--- src/rtl/fpu_pkg.sv ---
// Shared FPU definitions: op-select encodings and the {OVFL,NaN,INF} flag layout.
package fpu_pkg;

    localparam logic [2:0] FPU_OP_ADD  = 3'd0;
    localparam logic [2:0] FPU_OP_SUB  = 3'd1;
    localparam logic [2:0] FPU_OP_MUL  = 3'd2;
    localparam logic [2:0] FPU_OP_DIV  = 3'd3;
    localparam logic [2:0] FPU_OP_SQRT = 3'd4;
    localparam logic [2:0] FPU_OP_CMP  = 3'd5;
    localparam logic [2:0] FPU_OP_I2F  = 3'd6;
    localparam logic [2:0] FPU_OP_F2I  = 3'd7;

    localparam int FLAG_W    = 3;
    localparam int FLAG_OVFL = 2;
    localparam int FLAG_NAN  = 1;
    localparam int FLAG_INF  = 0;

    typedef struct packed {
        logic ovfl;
        logic nan;
        logic inf;
    } fpu_flags_t;

    function automatic fpu_flags_t pack_flags(
        input logic ovfl,
        input logic nan,
        input logic inf
    );
        fpu_flags_t f;
        f.ovfl = ovfl;
        f.nan  = nan;
        f.inf  = inf;
        return f;
    endfunction

endpackage

--- src/rtl/rr_arbiter.sv ---
// Round-robin arbiter: one-hot grant to first request at/after ptr.
// ptr moves past the winner only when upd signals a transfer.
module rr_arbiter #(
    parameter  int NREQ = 4,
    localparam int PW   = (NREQ > 1) ? $clog2(NREQ) : 1
) (
    input  logic            clk,
    input  logic            NRST,
    input  logic [NREQ-1:0] req,
    input  logic            upd,
    output logic [NREQ-1:0] grant,
    output logic [PW-1:0]   winner
);

    logic [PW-1:0] ptr;
    logic [PW-1:0] widx;
    logic          found;
    int            idx;

    always_comb begin
        grant  = '0;
        winner = '0;
        found  = 1'b0;
        idx    = 0;
        widx   = '0;
        for (int i = 0; i < NREQ; i++) begin
            idx  = (int'(ptr) + i) % NREQ;
            widx = PW'(idx);
            if (!found && req[widx]) begin
                found       = 1'b1;
                grant[widx] = 1'b1;
                winner      = widx;
            end
        end
    end

    always_ff @(posedge clk or negedge NRST) begin
        if (!NRST) begin
            ptr <= '0;
        end else if (upd) begin
            if (winner == PW'(NREQ - 1))
                ptr <= '0;
            else
                ptr <= winner + PW'(1);
        end
    end

endmodule

--- src/rtl/fpu_share_arb.sv ---
// Shares one fixed-latency FPU among NREQ requesters with tagged return routing.
// Optional sequencing check enabled by defining FPU_ARB_ERRCHK_EN.
module fpu_share_arb
    import fpu_pkg::*;
#(
    parameter  int NREQ = 4,
    parameter  int LAT  = 4,
    parameter  int DW   = 32,
    localparam int PW   = (NREQ > 1) ? $clog2(NREQ) : 1
) (
    input  logic               clk,
    input  logic               NRST,
    input  logic [NREQ-1:0]    req_valid,
    output logic [NREQ-1:0]    req_ready,
    input  logic [NREQ*DW-1:0] req_a,
    input  logic [NREQ*DW-1:0] req_b,
    input  logic [NREQ*3-1:0]  req_sel,
    input  logic               hold,
    output logic [DW-1:0]      AIN,
    output logic [DW-1:0]      BIN,
    output logic [2:0]         sel,
    output logic               DI_VALID,
    input  logic [DW-1:0]      fpu_result,
    input  logic               DO_VALID,
    input  logic               OVFL,
    input  logic               NaN,
    input  logic               INF,
    output logic [NREQ-1:0]    rsp_valid,
    output logic [DW-1:0]      rsp_data,
    output logic [2:0]         rsp_flags,
    output logic               err
);

    logic [NREQ-1:0] arb_req;
    logic [NREQ-1:0] grant;
    logic [PW-1:0]   winner;
    logic            xfer;
    logic [PW-1:0]   issue_tag;
    logic [LAT-1:0]  pv;
    logic [PW-1:0]   pt [LAT];
    logic            fire;
    fpu_flags_t      flags_in;

    assign arb_req   = hold ? '0 : req_valid;
    assign req_ready = grant;
    assign xfer      = |(req_valid & grant);

    rr_arbiter #(
        .NREQ (NREQ)
    ) u_arb (
        .clk    (clk),
        .NRST   (NRST),
        .req    (arb_req),
        .upd    (xfer),
        .grant  (grant),
        .winner (winner)
    );

    always_ff @(posedge clk or negedge NRST) begin
        if (!NRST) begin
            DI_VALID  <= 1'b0;
            AIN       <= '0;
            BIN       <= '0;
            sel       <= '0;
            issue_tag <= '0;
        end else begin
            DI_VALID <= xfer;
            if (xfer) begin
                AIN       <= req_a[int'(winner)*DW +: DW];
                BIN       <= req_b[int'(winner)*DW +: DW];
                sel       <= req_sel[int'(winner)*3 +: 3];
                issue_tag <= winner;
            end
        end
    end

    // Ownership pipe runs in lockstep with the FPU datapath.
    always_ff @(posedge clk or negedge NRST) begin
        if (!NRST) begin
            pv <= '0;
            for (int i = 0; i < LAT; i++)
                pt[i] <= '0;
        end else begin
            pv[0] <= DI_VALID;
            pt[0] <= issue_tag;
            for (int i = 1; i < LAT; i++) begin
                pv[i] <= pv[i-1];
                pt[i] <= pt[i-1];
            end
        end
    end

    assign fire     = DO_VALID & pv[LAT-1];
    assign flags_in = pack_flags(OVFL, NaN, INF);

    always_ff @(posedge clk or negedge NRST) begin
        if (!NRST) begin
            rsp_valid <= '0;
            rsp_data  <= '0;
            rsp_flags <= '0;
        end else begin
            rsp_valid <= '0;
            if (fire) begin
                rsp_valid <= NREQ'(1) << pt[LAT-1];
                rsp_data  <= fpu_result;
                rsp_flags <= flags_in;
            end
        end
    end

`ifdef FPU_ARB_ERRCHK_EN
    logic err_q;

    always_ff @(posedge clk or negedge NRST) begin
        if (!NRST)
            err_q <= 1'b0;
        else if (DO_VALID != pv[LAT-1])
            err_q <= 1'b1;
    end

    assign err = err_q;
`else
    assign err = 1'b0;
`endif

endmodule
--- config.mk ---
export PLATFORM = asap7
export DESIGN_NAME = fpu_share_arb
export DESIGN_NICKNAME = d
export VERILOG_FILES = /design/src/rtl/fpu_pkg.sv /design/src/rtl/rr_arbiter.sv /design/src/rtl/fpu_share_arb.sv
export SDC_FILE = /design/constraint.sdc
export NUM_CORES = 1
export LEC_CHECK = 0
export BUFFER_PORTS_ARGS = -buffer_cell BUFx2_ASAP7_75t_R
export CAP_MARGIN = 5
export CORE_ASPECT_RATIO = 0.9
export CORE_UTILIZATION = 53
export CORNER = TC
export DETAILED_ROUTE_END_ITERATION = 16
export PLACE_DENSITY = 0.87
export SYNTH_ARGS = -nofsm -noshare
export SYNTH_HDL_FRONTEND = slang
export SYNTH_SLANG_ARGS = --single-unit
export TNS_END_PERCENT = 30
--- constraint.sdc ---
# times in ps, capacitances in fF
create_clock -name clk -period 480 [get_ports clk]
set_input_delay 48 -clock clk [delete_from_list [all_inputs] [get_ports clk]]
set_output_delay 48 -clock clk [all_outputs]
set_load 3 [all_outputs]
==> impl_metrics.py, run 1 <==
metrics = {
    "sta": {
        "setup_violations": 21,
        "fmax_mhz": 2030,
        "slew_violations": 0,
        "finalCriticalPeriod_ps": 493,
        "fin_ws_ps": -12.6,
        "hold_viol": 0,
        "max_slew_margin_pct": 21.7,
        "whs_ps": 9.16,
        "min_period_over_period_pct": 103,
        "worstMarginPinSlew_ps": 251,
        "grt_setup_unrepaired": "yes",
        "skew_ps": 6.09,
    },
    "finish": {
        "nFillCells": 1456,
        "n_antenna_cell": 0,
        "seq_area_um2": 46.6,
        "drive_gt1_share_pct": 49.3,
        "multi_input_area_um2": 92.1,
        "area_growth_pct": 26.7,
        "fin_nets": 2051,
        "design_area_um2": 206,
    },
    "grt": {
        "grt-ovfl-total": 0,
        "track_usage_pct": 15.4,
        "grt_pass1_wl_mm": 7.46,
        "grt_max_degree": 79,
        "first_global_vias": 13978,
    },
    "floorplanning": {
        "core_um2": 303,
        "io-pin-count": 423,
        "die_width_um": 20.5,
        "rows": 61,
        "die_area_um2": 381,
        "die_h_um": 18.6,
        "initial_utilization_pct": 53.7,
    },
    "logic_synthesis": {
        "ys_seq_area_share_pct": 28.6,
        "synth_area_leaders": "DFFASRHQNx1 (29%), OA211x2 (9.8%), AO211x2 (9.7%)",
        "yosys_warnings": 1,
        "syn_avg_cell_area_um2": 0.132,
        "synthArstFlopShare_pct": 100,
        "synth_top_area_share_pct": 28.6,
        "synth.distinct_cells": 42,
        "syn-instance-count": 1235,
        "ys_ff_latch": 123,
        "mappedNetlistArea_um2": 163,
        "synth.largest_area_cell": "DFFASRHQNx1",
        "synth_top_flop_cell": "DFFASRHQNx1",
    },
    "worst_setup_path": {
        "start_kind": "register",
        "path_delay_family": "compound AO/OA/AOI/OAI gates",
        "path_cells": "BUFx6f -> OR3x1 -> OA211x2 -> OA211x2 -> AO222x2 -> BUFx3 -> BUFx3 -> NOR3x2 -> BUFx6f -> OA31x2",
        "worst-path-buf-inv": 4,
        "required_ps": 544,
        "critPathKind": "register to register",
        "cpPeakStageDelay_ps": 75,
        "end_kind": "register",
        "arrival_ps": 556,
        "critical_path.max_fanout": 38,
        "cpMaxStageDelayCell": "DFFASRHQNx1",
    },
    "routing": {
        "wl_m2_mm": 1.47,
        "drc": 0,
        "drt_wl_total_mm": 5.07,
        "post_drt_wl_per_cell_um": 2.70,
        "wl_m4_um": 891,
        "drtIter0Drc": 418,
        "vias": 15284,
        "vias_per_cell": 8.15,
        "final_antenna_net_count": 0,
        "routed-wl-m3_mm": 2.37,
        "firstDrtPassIters": 4,
    },
    "run": {
        "cap_violations": 0,
    },
    "clocking": {
        "path_clk_slew_ps": 17,
        "cts_tree": "done",
        "clk_latency_ps": 85,
        "cts_buffers": 17,
        "cts.sinks": 123,
        "ctsHtreeMaxLevel": 4,
        "cts-root-buf": "BUFx4",
        "cts_buffer_depth": 2,
    },
    "status": {
        "status": "complete, but fails checks",
        "violations": "negative setup slack",
    },
    "power_and_ir_drop": {
        "p_int_w": 0.00187,
        "share_comb_of_total_power_pct": 72.1,
        "switchingPower_w": 0.00147,
        "p_sw_share_pct": 44.0,
        "pwr-share-seq_pct": 18.0,
        "p_leak_nw": 146,
        "pwr_density_cell_nw_per_um2": 16200,
        "vdd_drop_max_uv": 9740,
        "power_frac_clock_pct": 9.9,
    },
    "place": {
        "hpwl_mm": 3.52,
        "port_buffers": 421,
        "place_area_um2": 194,
        "gp_congestion": 0.615,
        "post-place-ws_ps": 14.7,
    },
    "min_path": {
        "hp-class": "input pin to asynchronous set/reset pin",
    },
}
-- worst reg2reg max path, stage delays in order, from the launching register on --
cell and delay [ps]:
DFFASRHQNx1 75, BUFx6f 30, OR3x1 36, OA211x2 46
OA211x2 45, AO222x2 53, BUFx3 25, BUFx3 21
NOR3x2 15, BUFx6f 31, OA31x2 94
-- power groups by stage --
stage / sequential [W] / clock [W] / combinational (W)
floorplan: 0.000600 / 0 / 0.00198
global placement: 0.000605 / 0 / 0.00228
detailed placement: 0.000608 / 0 / 0.00231
CTS: 0.000599 / 0.000333 / 0.00234
global route: 0.000605 / 0.000343 / 0.00248
finish: 0.000599 / 0.000331 / 0.00240
-- through the flow --
step	power [W]	setup TNS, ps	utilization (%)	instances
after global placement	0.00289	0	64.1	1785
after detailed placement	0.00292	0	64.1	1785
after CTS	0.00327	-4.50	67.3	1860
after floorplan	0.00258	0	-	1357
final	0.00333	-173	68.0	1875
after global routing	0.00343	-226	68.0	1875
-- layout make-up --
class	instances	share of cell area, %
Clock buffer	20	1.87
Clock inverter	12	0.919
Inverter	263	5.60
Multi-Input combinational cell	688	44.7
Sequential cell	123	22.6
Tap cell	122	1.73
Tie cell	124	2.63
Timing Repair Buffer	523	20.0
-- routing by layer --
metal	part of all wire, %	track usage (%)
M7	0.099	0.134
M6	0.039	0
M5	6.5	5.74
M4	18	5.68
M3	47	30.3
M2	29	34.2
-- timing repair --
item | in CTS | in global routing
pin swaps | 5 | 10
gates cloned | 0 | 3
hold buffers | 39 | 0
setup buffers | 4 | 12
hold endpoints to repair | 80 | 0
gates resized for setup | 23 | 16
endpoints found under the setup margin | 4 | 4
-- cells by family (layout without fill, tap and decap cells) --
logic type	Yosys count	after routing	share of synthesized area [%]
and+or+nand+nor	283	283	17.4
AOI/OAI and AO/OA	405	405	39.0
other	2	124	0.0537
DFF	123	123	28.6
buffers and inverters	422	818	14.9
-- Yosys cell counts, drive strengths merged (4+ instances only) --
cell       count
AO211         68
INV          263
AOI22         69
AO21          44
OA31          68
NAND2          4
AND4          72
AND3          41
OR4          136
OR3            6
AND2          15
DFFASRHQN    123
NOR2           4
BUF          159
OA211        137
-- cell usage in the layout (no fill, tap or decap), drive strengths merged, types with 2 or more instances in the layout --
| cell | count |
|---|---|
| OA31 | 68 |
| AND3 | 41 |
| AND4 | 72 |
| OA211 | 137 |
| AOI21 | 2 |
| TIEHI | 123 |
| NAND2 | 4 |
| NOR2 | 4 |
| NOR3 | 2 |
| AO221 | 2 |
| AND2 | 15 |
| AO211 | 68 |
| AOI22 | 69 |
| DFFASRHQN | 123 |
| INV | 272 |
| OA33 | 2 |
| OR3 | 6 |
| CKINVDC | 3 |
| OAI21 | 2 |
| AOI221 | 2 |
| OR4 | 136 |
| AO21 | 44 |
| AO31 | 2 |
| BUF | 543 |
| OA21 | 2 |
-- sequential cells by signal (all words and copies together), names as in the netlist --
signal and count:
AIN 32, BIN 32, DI_VALID 1, issue_tag 2, pt 8, pv 4
rsp_data 32, rsp_flags 3, rsp_valid 4, sel 3, u_arb.ptr 2
-- worst paths after layout --
check,start,endpoint,slack [ps],depth (start not counted)
worst min register to register,pv[1],pv[2],41,1
min in group clk,fpu_result[6],rsp_data[6],14,4
max in group asynchronous,NRST,rsp_data[16],322,4
worst max-delay path,u_arb.ptr[0],BIN[0],-13,10
worst min-delay path,NRST,BIN[13],9,3
worst max register to register,u_arb.ptr[0],BIN[0],-13,10
Note: power is estimated with default switching activity, not from simulation.
==> inputs of run 2 (changes only) <==
clock period = 510 ps   (was 480 ps; I/O delays follow)
==> run 2 against run 1 <==
Against the previous run: the flow now finishes without violations; register-to-register slack better by 23 ps; sequential power down 5.8%; critical path depth down 2; clock-buffer cell count down 3; largest cell class unchanged.
==> impl_metrics.py, run 2 (same netlist as run 1, synthesis figures left out) <==
metrics = {
    "status": {
        "status": "finished clean",
    },
    "worst_setup_path": {
        "critPathLaunch": "u_arb.ptr[0]",
        "cpMaxStageDelayCell": "DFFASRHQNx1",
        "cpPeakStageDelay_ps": 76,
        "critPathKind": "register to primary output",
        "arrival_ps": 449,
        "end_kind": "primary output",
        "reg2reg_depth": 8,
        "path_delay_family": "buffers and inverters",
        "required_ps": 459,
        "rr_startpoint": "u_arb.ptr[0]",
        "cp_num_cells": 8,
        "start_kind": "register",
        "critical_path.max_fanout": 24,
        "path_cells": "BUFx6f -> BUFx3 -> AND4x1 -> OR4x2 -> AND2x2 -> AO222x2 -> BUFx12f -> BUFx2",
        "worst-path-buf-inv": 4,
    },
    "clocking": {
        "cts_buffer_depth": 2,
        "cts.sinks": 123,
        "clk_latency_ps": 85,
        "cts_tree": "done",
        "path_clk_slew_ps": 17,
        "ctsHtreeMaxLevel": 4,
        "cts_buffers": 17,
        "cts-root-buf": "BUFx4",
    },
    "sta": {
        "slew_violations": 0,
        "max_slew_margin_pct": 18.5,
        "setup_violations": 0,
        "finalCriticalPeriod_ps": 500,
        "fmax_mhz": 2000,
        "min_period_over_period_pct": 98.0,
        "hold_viol": 0,
        "worstMarginPinSlew_ps": 261,
        "skew_ps": 5.85,
    },
    "floorplanning": {
        "rows": 61,
        "die_area_um2": 381,
        "die_h_um": 18.6,
        "die_width_um": 20.5,
        "initial_utilization_pct": 53.7,
        "core_um2": 303,
        "io-pin-count": 423,
    },
    "grt": {
        "grt_max_degree": 78,
        "grt_pass1_wl_mm": 7.42,
        "track_usage_pct": 15.3,
        "first_global_vias": 13842,
        "grt-ovfl-total": 0,
    },
    "routing": {
        "vias_per_cell": 8.11,
        "final_antenna_net_count": 0,
        "drt_wl_total_mm": 5.02,
        "vias": 15060,
        "firstDrtPassIters": 4,
        "drc": 0,
        "drtIter0Drc": 473,
        "post_drt_wl_per_cell_um": 2.70,
    },
    "finish": {
        "top_regs": "AIN: 32 flops, BIN: 32 flops, rsp_data: 32 flops",
        "multi_input_area_um2": 92.3,
        "fin_nets": 2034,
        "area_growth_pct": 25.8,
        "stdcell_count": 1858,
        "seq_area_um2": 46.6,
        "drive_gt1_share_pct": 48.7,
        "design_area_um2": 205,
        "n_antenna_cell": 0,
        "final_common_cell": "BUFx2",
        "most-common-layout-cells": "BUFx2 (459), INVx1 (260), OA211x2 (137), OR4x1 (135)",
        "nFillCells": 1495,
    },
    "power_and_ir_drop": {
        "p_leak_nw": 141,
        "pwr_density_cell_nw_per_um2": 15100,
        "p_total_w": 0.00310,
        "vdd_drop_max_uv": 10400,
    },
    "run": {
        "cap_violations": 0,
    },
    "place": {
        "place_area_um2": 194,
        "place_inst": 1778,
        "port_buffers": 421,
        "hpwl_mm": 3.44,
        "gp_congestion": 0.608,
    },
    "min_path": {
        "hp-class": "input pin to asynchronous set/reset pin",
    },
}
## run 2: metal layers
layer	up-vias	GRT usage, %	part of all wire (%)	routed length [µm]
M7	-	0	0	0
M6	0	0	0	0
M5	4	5.01	5.6	279
M4	284	6.71	18	927
M3	1680	30.4	47	2360
M2	7702	33.4	29	1450
M1	5390	-	-	-
## run 2: layout make-up
type,count,share of cell area [%]
clock buffers,17,1.64
clock inverters,15,1.67
inverters,263,5.65
multi-input cells,690,45.1
flip-flops and latches,123,22.8
well taps,122,1.74
tie cells,124,2.65
repair buffers,504,18.8
## run 2: timing repair
action | CTS | global route
setup buffers | 3 | 4
pin swaps | 2 | 0
hold endpoints to repair | 80 | 2
gates resized for setup | 5 | 3
hold buffers | 37 | 2
cloned | 1 | 1
setup endpoints to repair | 4 | 3
## run 2: worst min-delay path, cell delays in order
cell and delay, ps:
BUFx2 13, BUFx2 16, BUFx3 46
## run 2: worst paths after layout
path | slack [ps] | to
setup / recovery | 10 | req_ready[1]
hold / removal | 6 | BIN[18]
setup reg to reg | 11 | AIN[9]
hold reg to reg | 42 | pt[0]
max in group asynchronous | 357 | DI_VALID
min in group clk | 15 | rsp_data[31]
## run 2: metrics by stage
step	TNS (ps)	utilization (%)	setup slack [ps]	hold WS, ps
6_report	0	67.5	10.4	6.00
5_1_grt	-0.317	67.5	-0.317	7.78
4_1_cts	0	67.3	2.53	0.00179
3_5_place_dp	0	63.9	25.4	47.6
3_3_place_gp	0	63.9	40.2	46.7
2_1_floorplan	0	-	102	29.8
## run 2: power by group
| part | switching, W | internal, W |
|---|---|---|
| Sequential | 0.0000445 | 0.000519 |
| Combinational | 0.00119 | 0.00103 |
| Clock | 0.000159 | 0.000159 |
==> inputs of run 3 (changes only) <==
CORE_UTILIZATION = 51   (was 53)
SYNTH_HIERARCHICAL = 1   (was unset)
SYNTH_MINIMUM_KEEP_SIZE = 0   (was unset)
==> run 3 against run 2 <==
Against the previous run: synthesized area decreased by 17%; register-to-register slack improved by 77 ps; largest power group unchanged; non-clock buffer count decreased by 34; sequential share of layout area increased by 3.6 points; cell area decreased by 14%; cell count decreased by 19%; critical endpoint is now AIN[14]; flip-flop and latch count unchanged; critical path type is now register to register.
==> impl_metrics.py, run 3 <==
metrics = {
    "sta": {
        "setup_violations": 0,
        "worstMarginPinSlew_ps": 261,
        "grt_setup_unrepaired": "no",
        "min_period_over_period_pct": 82.8,
        "hold_viol": 0,
        "fmax_mhz": 2370,
        "max_slew_margin_pct": 18.5,
        "skew_ps": 4.78,
        "tns_ps": 0,
        "fin_ws_ps": 87.5,
        "slew_violations": 0,
        "finalCriticalPeriod_ps": 422,
    },
    "grt": {
        "track_usage_pct": 12.7,
        "grt_max_degree": 77,
        "grtUsagem3_pct": 24.3,
        "use_m4_pct": 7.26,
        "use_m2_pct": 25.5,
        "top_usage_layer": "M2",
        "first_global_vias": 9847,
        "grt-ovfl-total": 0,
        "grt_pass1_wl_mm": 5.32,
    },
    "clocking": {
        "postCtsResizedCells": 0,
        "clk_latency_ps": 82,
        "cts_buffers": 17,
        "cts_setup_buffers": 0,
        "cts_tree": "done",
        "ctsHtreeMaxLevel": 4,
        "cts-root-buf": "BUFx4",
        "cts.sinks": 123,
        "cts_buffer_depth": 2,
        "path_clk_slew_ps": 16,
        "cts_hold_buf": 13,
    },
    "min_path": {
        "holdPathStages": 3,
        "hp-class": "input pin to register",
    },
    "logic_synthesis": {
        "synth.distinct_cells": 30,
        "yosys_warnings": 33,
        "syn_avg_cell_area_um2": 0.160,
        "yosys.area_share.simple_pct": 16.6,
        "synth_area_leaders": "DFFASRHQNx1 (35%), AO211x2 (23%), AO31x2 (12%)",
        "synth_top_flop_cell": "DFFASRHQNx1",
        "synth_fa_ha_area_share_pct": 0,
        "ys_ff_latch": 123,
        "syn-instance-count": 841,
        "synth_top_area_share_pct": 34.6,
        "synth.largest_area_cell": "DFFASRHQNx1",
        "synth_common_cells": "AND2x2 (142), AO211x2 (134), INVx1 (127), DFFASRHQNx1 (123), AND3x1 (108)",
        "ys_seq_area_share_pct": 34.6,
        "synth_compound_area_share_pct": 38.5,
        "synthArstFlopShare_pct": 100,
        "synth_comb_area_leader": "compound AO/OA/AOI/OAI gates",
        "synthXorXnorAreaFrac_pct": 0.130,
        "mappedNetlistArea_um2": 135,
        "synth_most_common_cell": "AND2x2",
    },
    "routing": {
        "firstDrtPassIters": 4,
        "vias": 10320,
        "drt_wl_total_mm": 3.58,
        "routed-wl-m3_mm": 1.64,
        "wl_m2_mm": 1.09,
        "wl_m4_um": 582,
        "drc": 0,
        "final_antenna_net_count": 0,
        "vias_per_cell": 6.88,
        "drtIter0Drc": 283,
        "post_drt_wl_per_cell_um": 2.39,
    },
    "floorplanning": {
        "die_h_um": 17.4,
        "die_width_um": 19.1,
        "initial_utilization_pct": 52.2,
        "rows": 56,
        "die_area_um2": 333,
        "io-pin-count": 423,
        "core_um2": 258,
    },
    "worst_setup_path": {
        "cpPeakStageDelay_ps": 86,
        "path_cells": "AO221x1 -> AOI22x1 -> INVx1 -> NOR2x1 -> AOI22x1 -> BUFx3 -> AND3x1 -> AO31x2",
        "critPathKind": "register to register",
        "cpMaxStageDelayCell": "BUFx3",
        "required_ps": 573,
        "start_kind": "register",
        "critical_path.max_fanout": 69,
        "reg2reg_depth": 8,
        "end_kind": "register",
        "arrival_ps": 485,
        "critPathMostFrequentCell": "AOI22x1",
    },
    "finish": {
        "final_common_cell": "BUFx2",
        "drive_gt1_share_pct": 61.7,
        "fin_nets": 1685,
        "n_antenna_cell": 0,
        "most-common-layout-cells": "BUFx2 (453), AND2x2 (142), AO211x2 (134), INVx1 (127)",
        "top_regs": "AIN: 32 flops, BIN: 32 flops, rsp_data: 32 flops",
        "area_growth_pct": 31.0,
    },
    "power_and_ir_drop": {
        "p_leak_nw": 118,
        "vdd_drop_max_uv": 3600,
        "pwr_density_cell_nw_per_um2": 10700,
    },
    "place": {
        "post-place-ws_ps": 67.8,
        "gp_congestion": 0.586,
        "port_buffers": 421,
        "hpwl_mm": 2.78,
    },
    "run": {
        "cap_violations": 0,
    },
    "status": {
        "status": "finished clean",
    },
}
[run 3: changes by cell type after synthesis, sizes merged, moves of 3 or more]
cell,previous run,this run
AND4,72,0
OR4,136,0
BUF,159,77
AO31,2,67
OA211,137,1
INV,263,130
AND3,41,108
OA31,68,0
OR3,6,0
AO21,44,39
AO211,68,134
AND2,15,142
NOR2,4,1
AOI22,69,3
[run 3: kinds of logic after synthesis]
logic type	after synthesis
DFF	123
buffers and inverters	207
xor gates and xnor gates	1
AOI/OAI and AO/OA	252
and+or+nand+nor	255
other	3
[run 3: final timing paths]
path / slack (ps) / start / end
setup reg to reg: 88 / u_arb/ptr[0] / AIN[14]
min in group asynchronous: 10 / NRST / AIN[10]
hold / removal: 4 / fpu_result[17] / rsp_data[17]
hold reg to reg: 43 / pv[1] / pv[2]
setup / recovery: 88 / u_arb/ptr[0] / AIN[14]
max in group asynchronous: 346 / NRST / rsp_data[11]
[run 3: power by group]
| group | internal (W) | leakage, nW | switching (W) |
|---|---|---|---|
| clock | 0.000163 | 7.27 | 0.000144 |
| sequential | 0.000471 | 20.8 | 0.0000444 |
| combinational | 0.000484 | 90.1 | 0.000574 |
[run 3: metrics by stage]
stage	hold slack [ps]	std cells	area [µm²]	power, W	utilization, %
after floorplan	29.8	962	140	0.00135	-
after global placement	46.7	1434	168	0.00155	65.1
after detailed placement	47.1	1434	168	0.00157	65.1
after CTS	0.00942	1479	175	0.00188	67.9
after global routing	0.0219	1499	177	0.00194	68.4
final	3.59	1499	177	0.00188	68.4
[run 3: critical path: cells and delay by family, from the launching register on]
family | cells | cell delay, ps
compound gates | 4 | 121
buf+inv | 2 | 107
flops | 1 | 81
simple gates | 2 | 67
[run 3: layout make-up]
cell class,instances,area (µm²)
Tap cell,112,3.27
Inverter,130,5.80
Timing Repair Buffer,470,34.9
Clock inverter,14,2.58
Clock buffer,18,3.57
Sequential cell,123,46.6
Tie cell,124,5.42
Multi-Input combinational cell,508,74.4
Fill cell,1161,81.4
[run 3: routing by layer]
| metal | up-vias | part of all wire (%) |
|---|---|---|
| M5 | 0 | 7.4 |
| M2 | 5335 | 30 |
| M3 | 922 | 46 |
| M1 | 3835 | - |
| M7 | - | 0 |
| M4 | 228 | 16 |
| M6 | 0 | 0 |
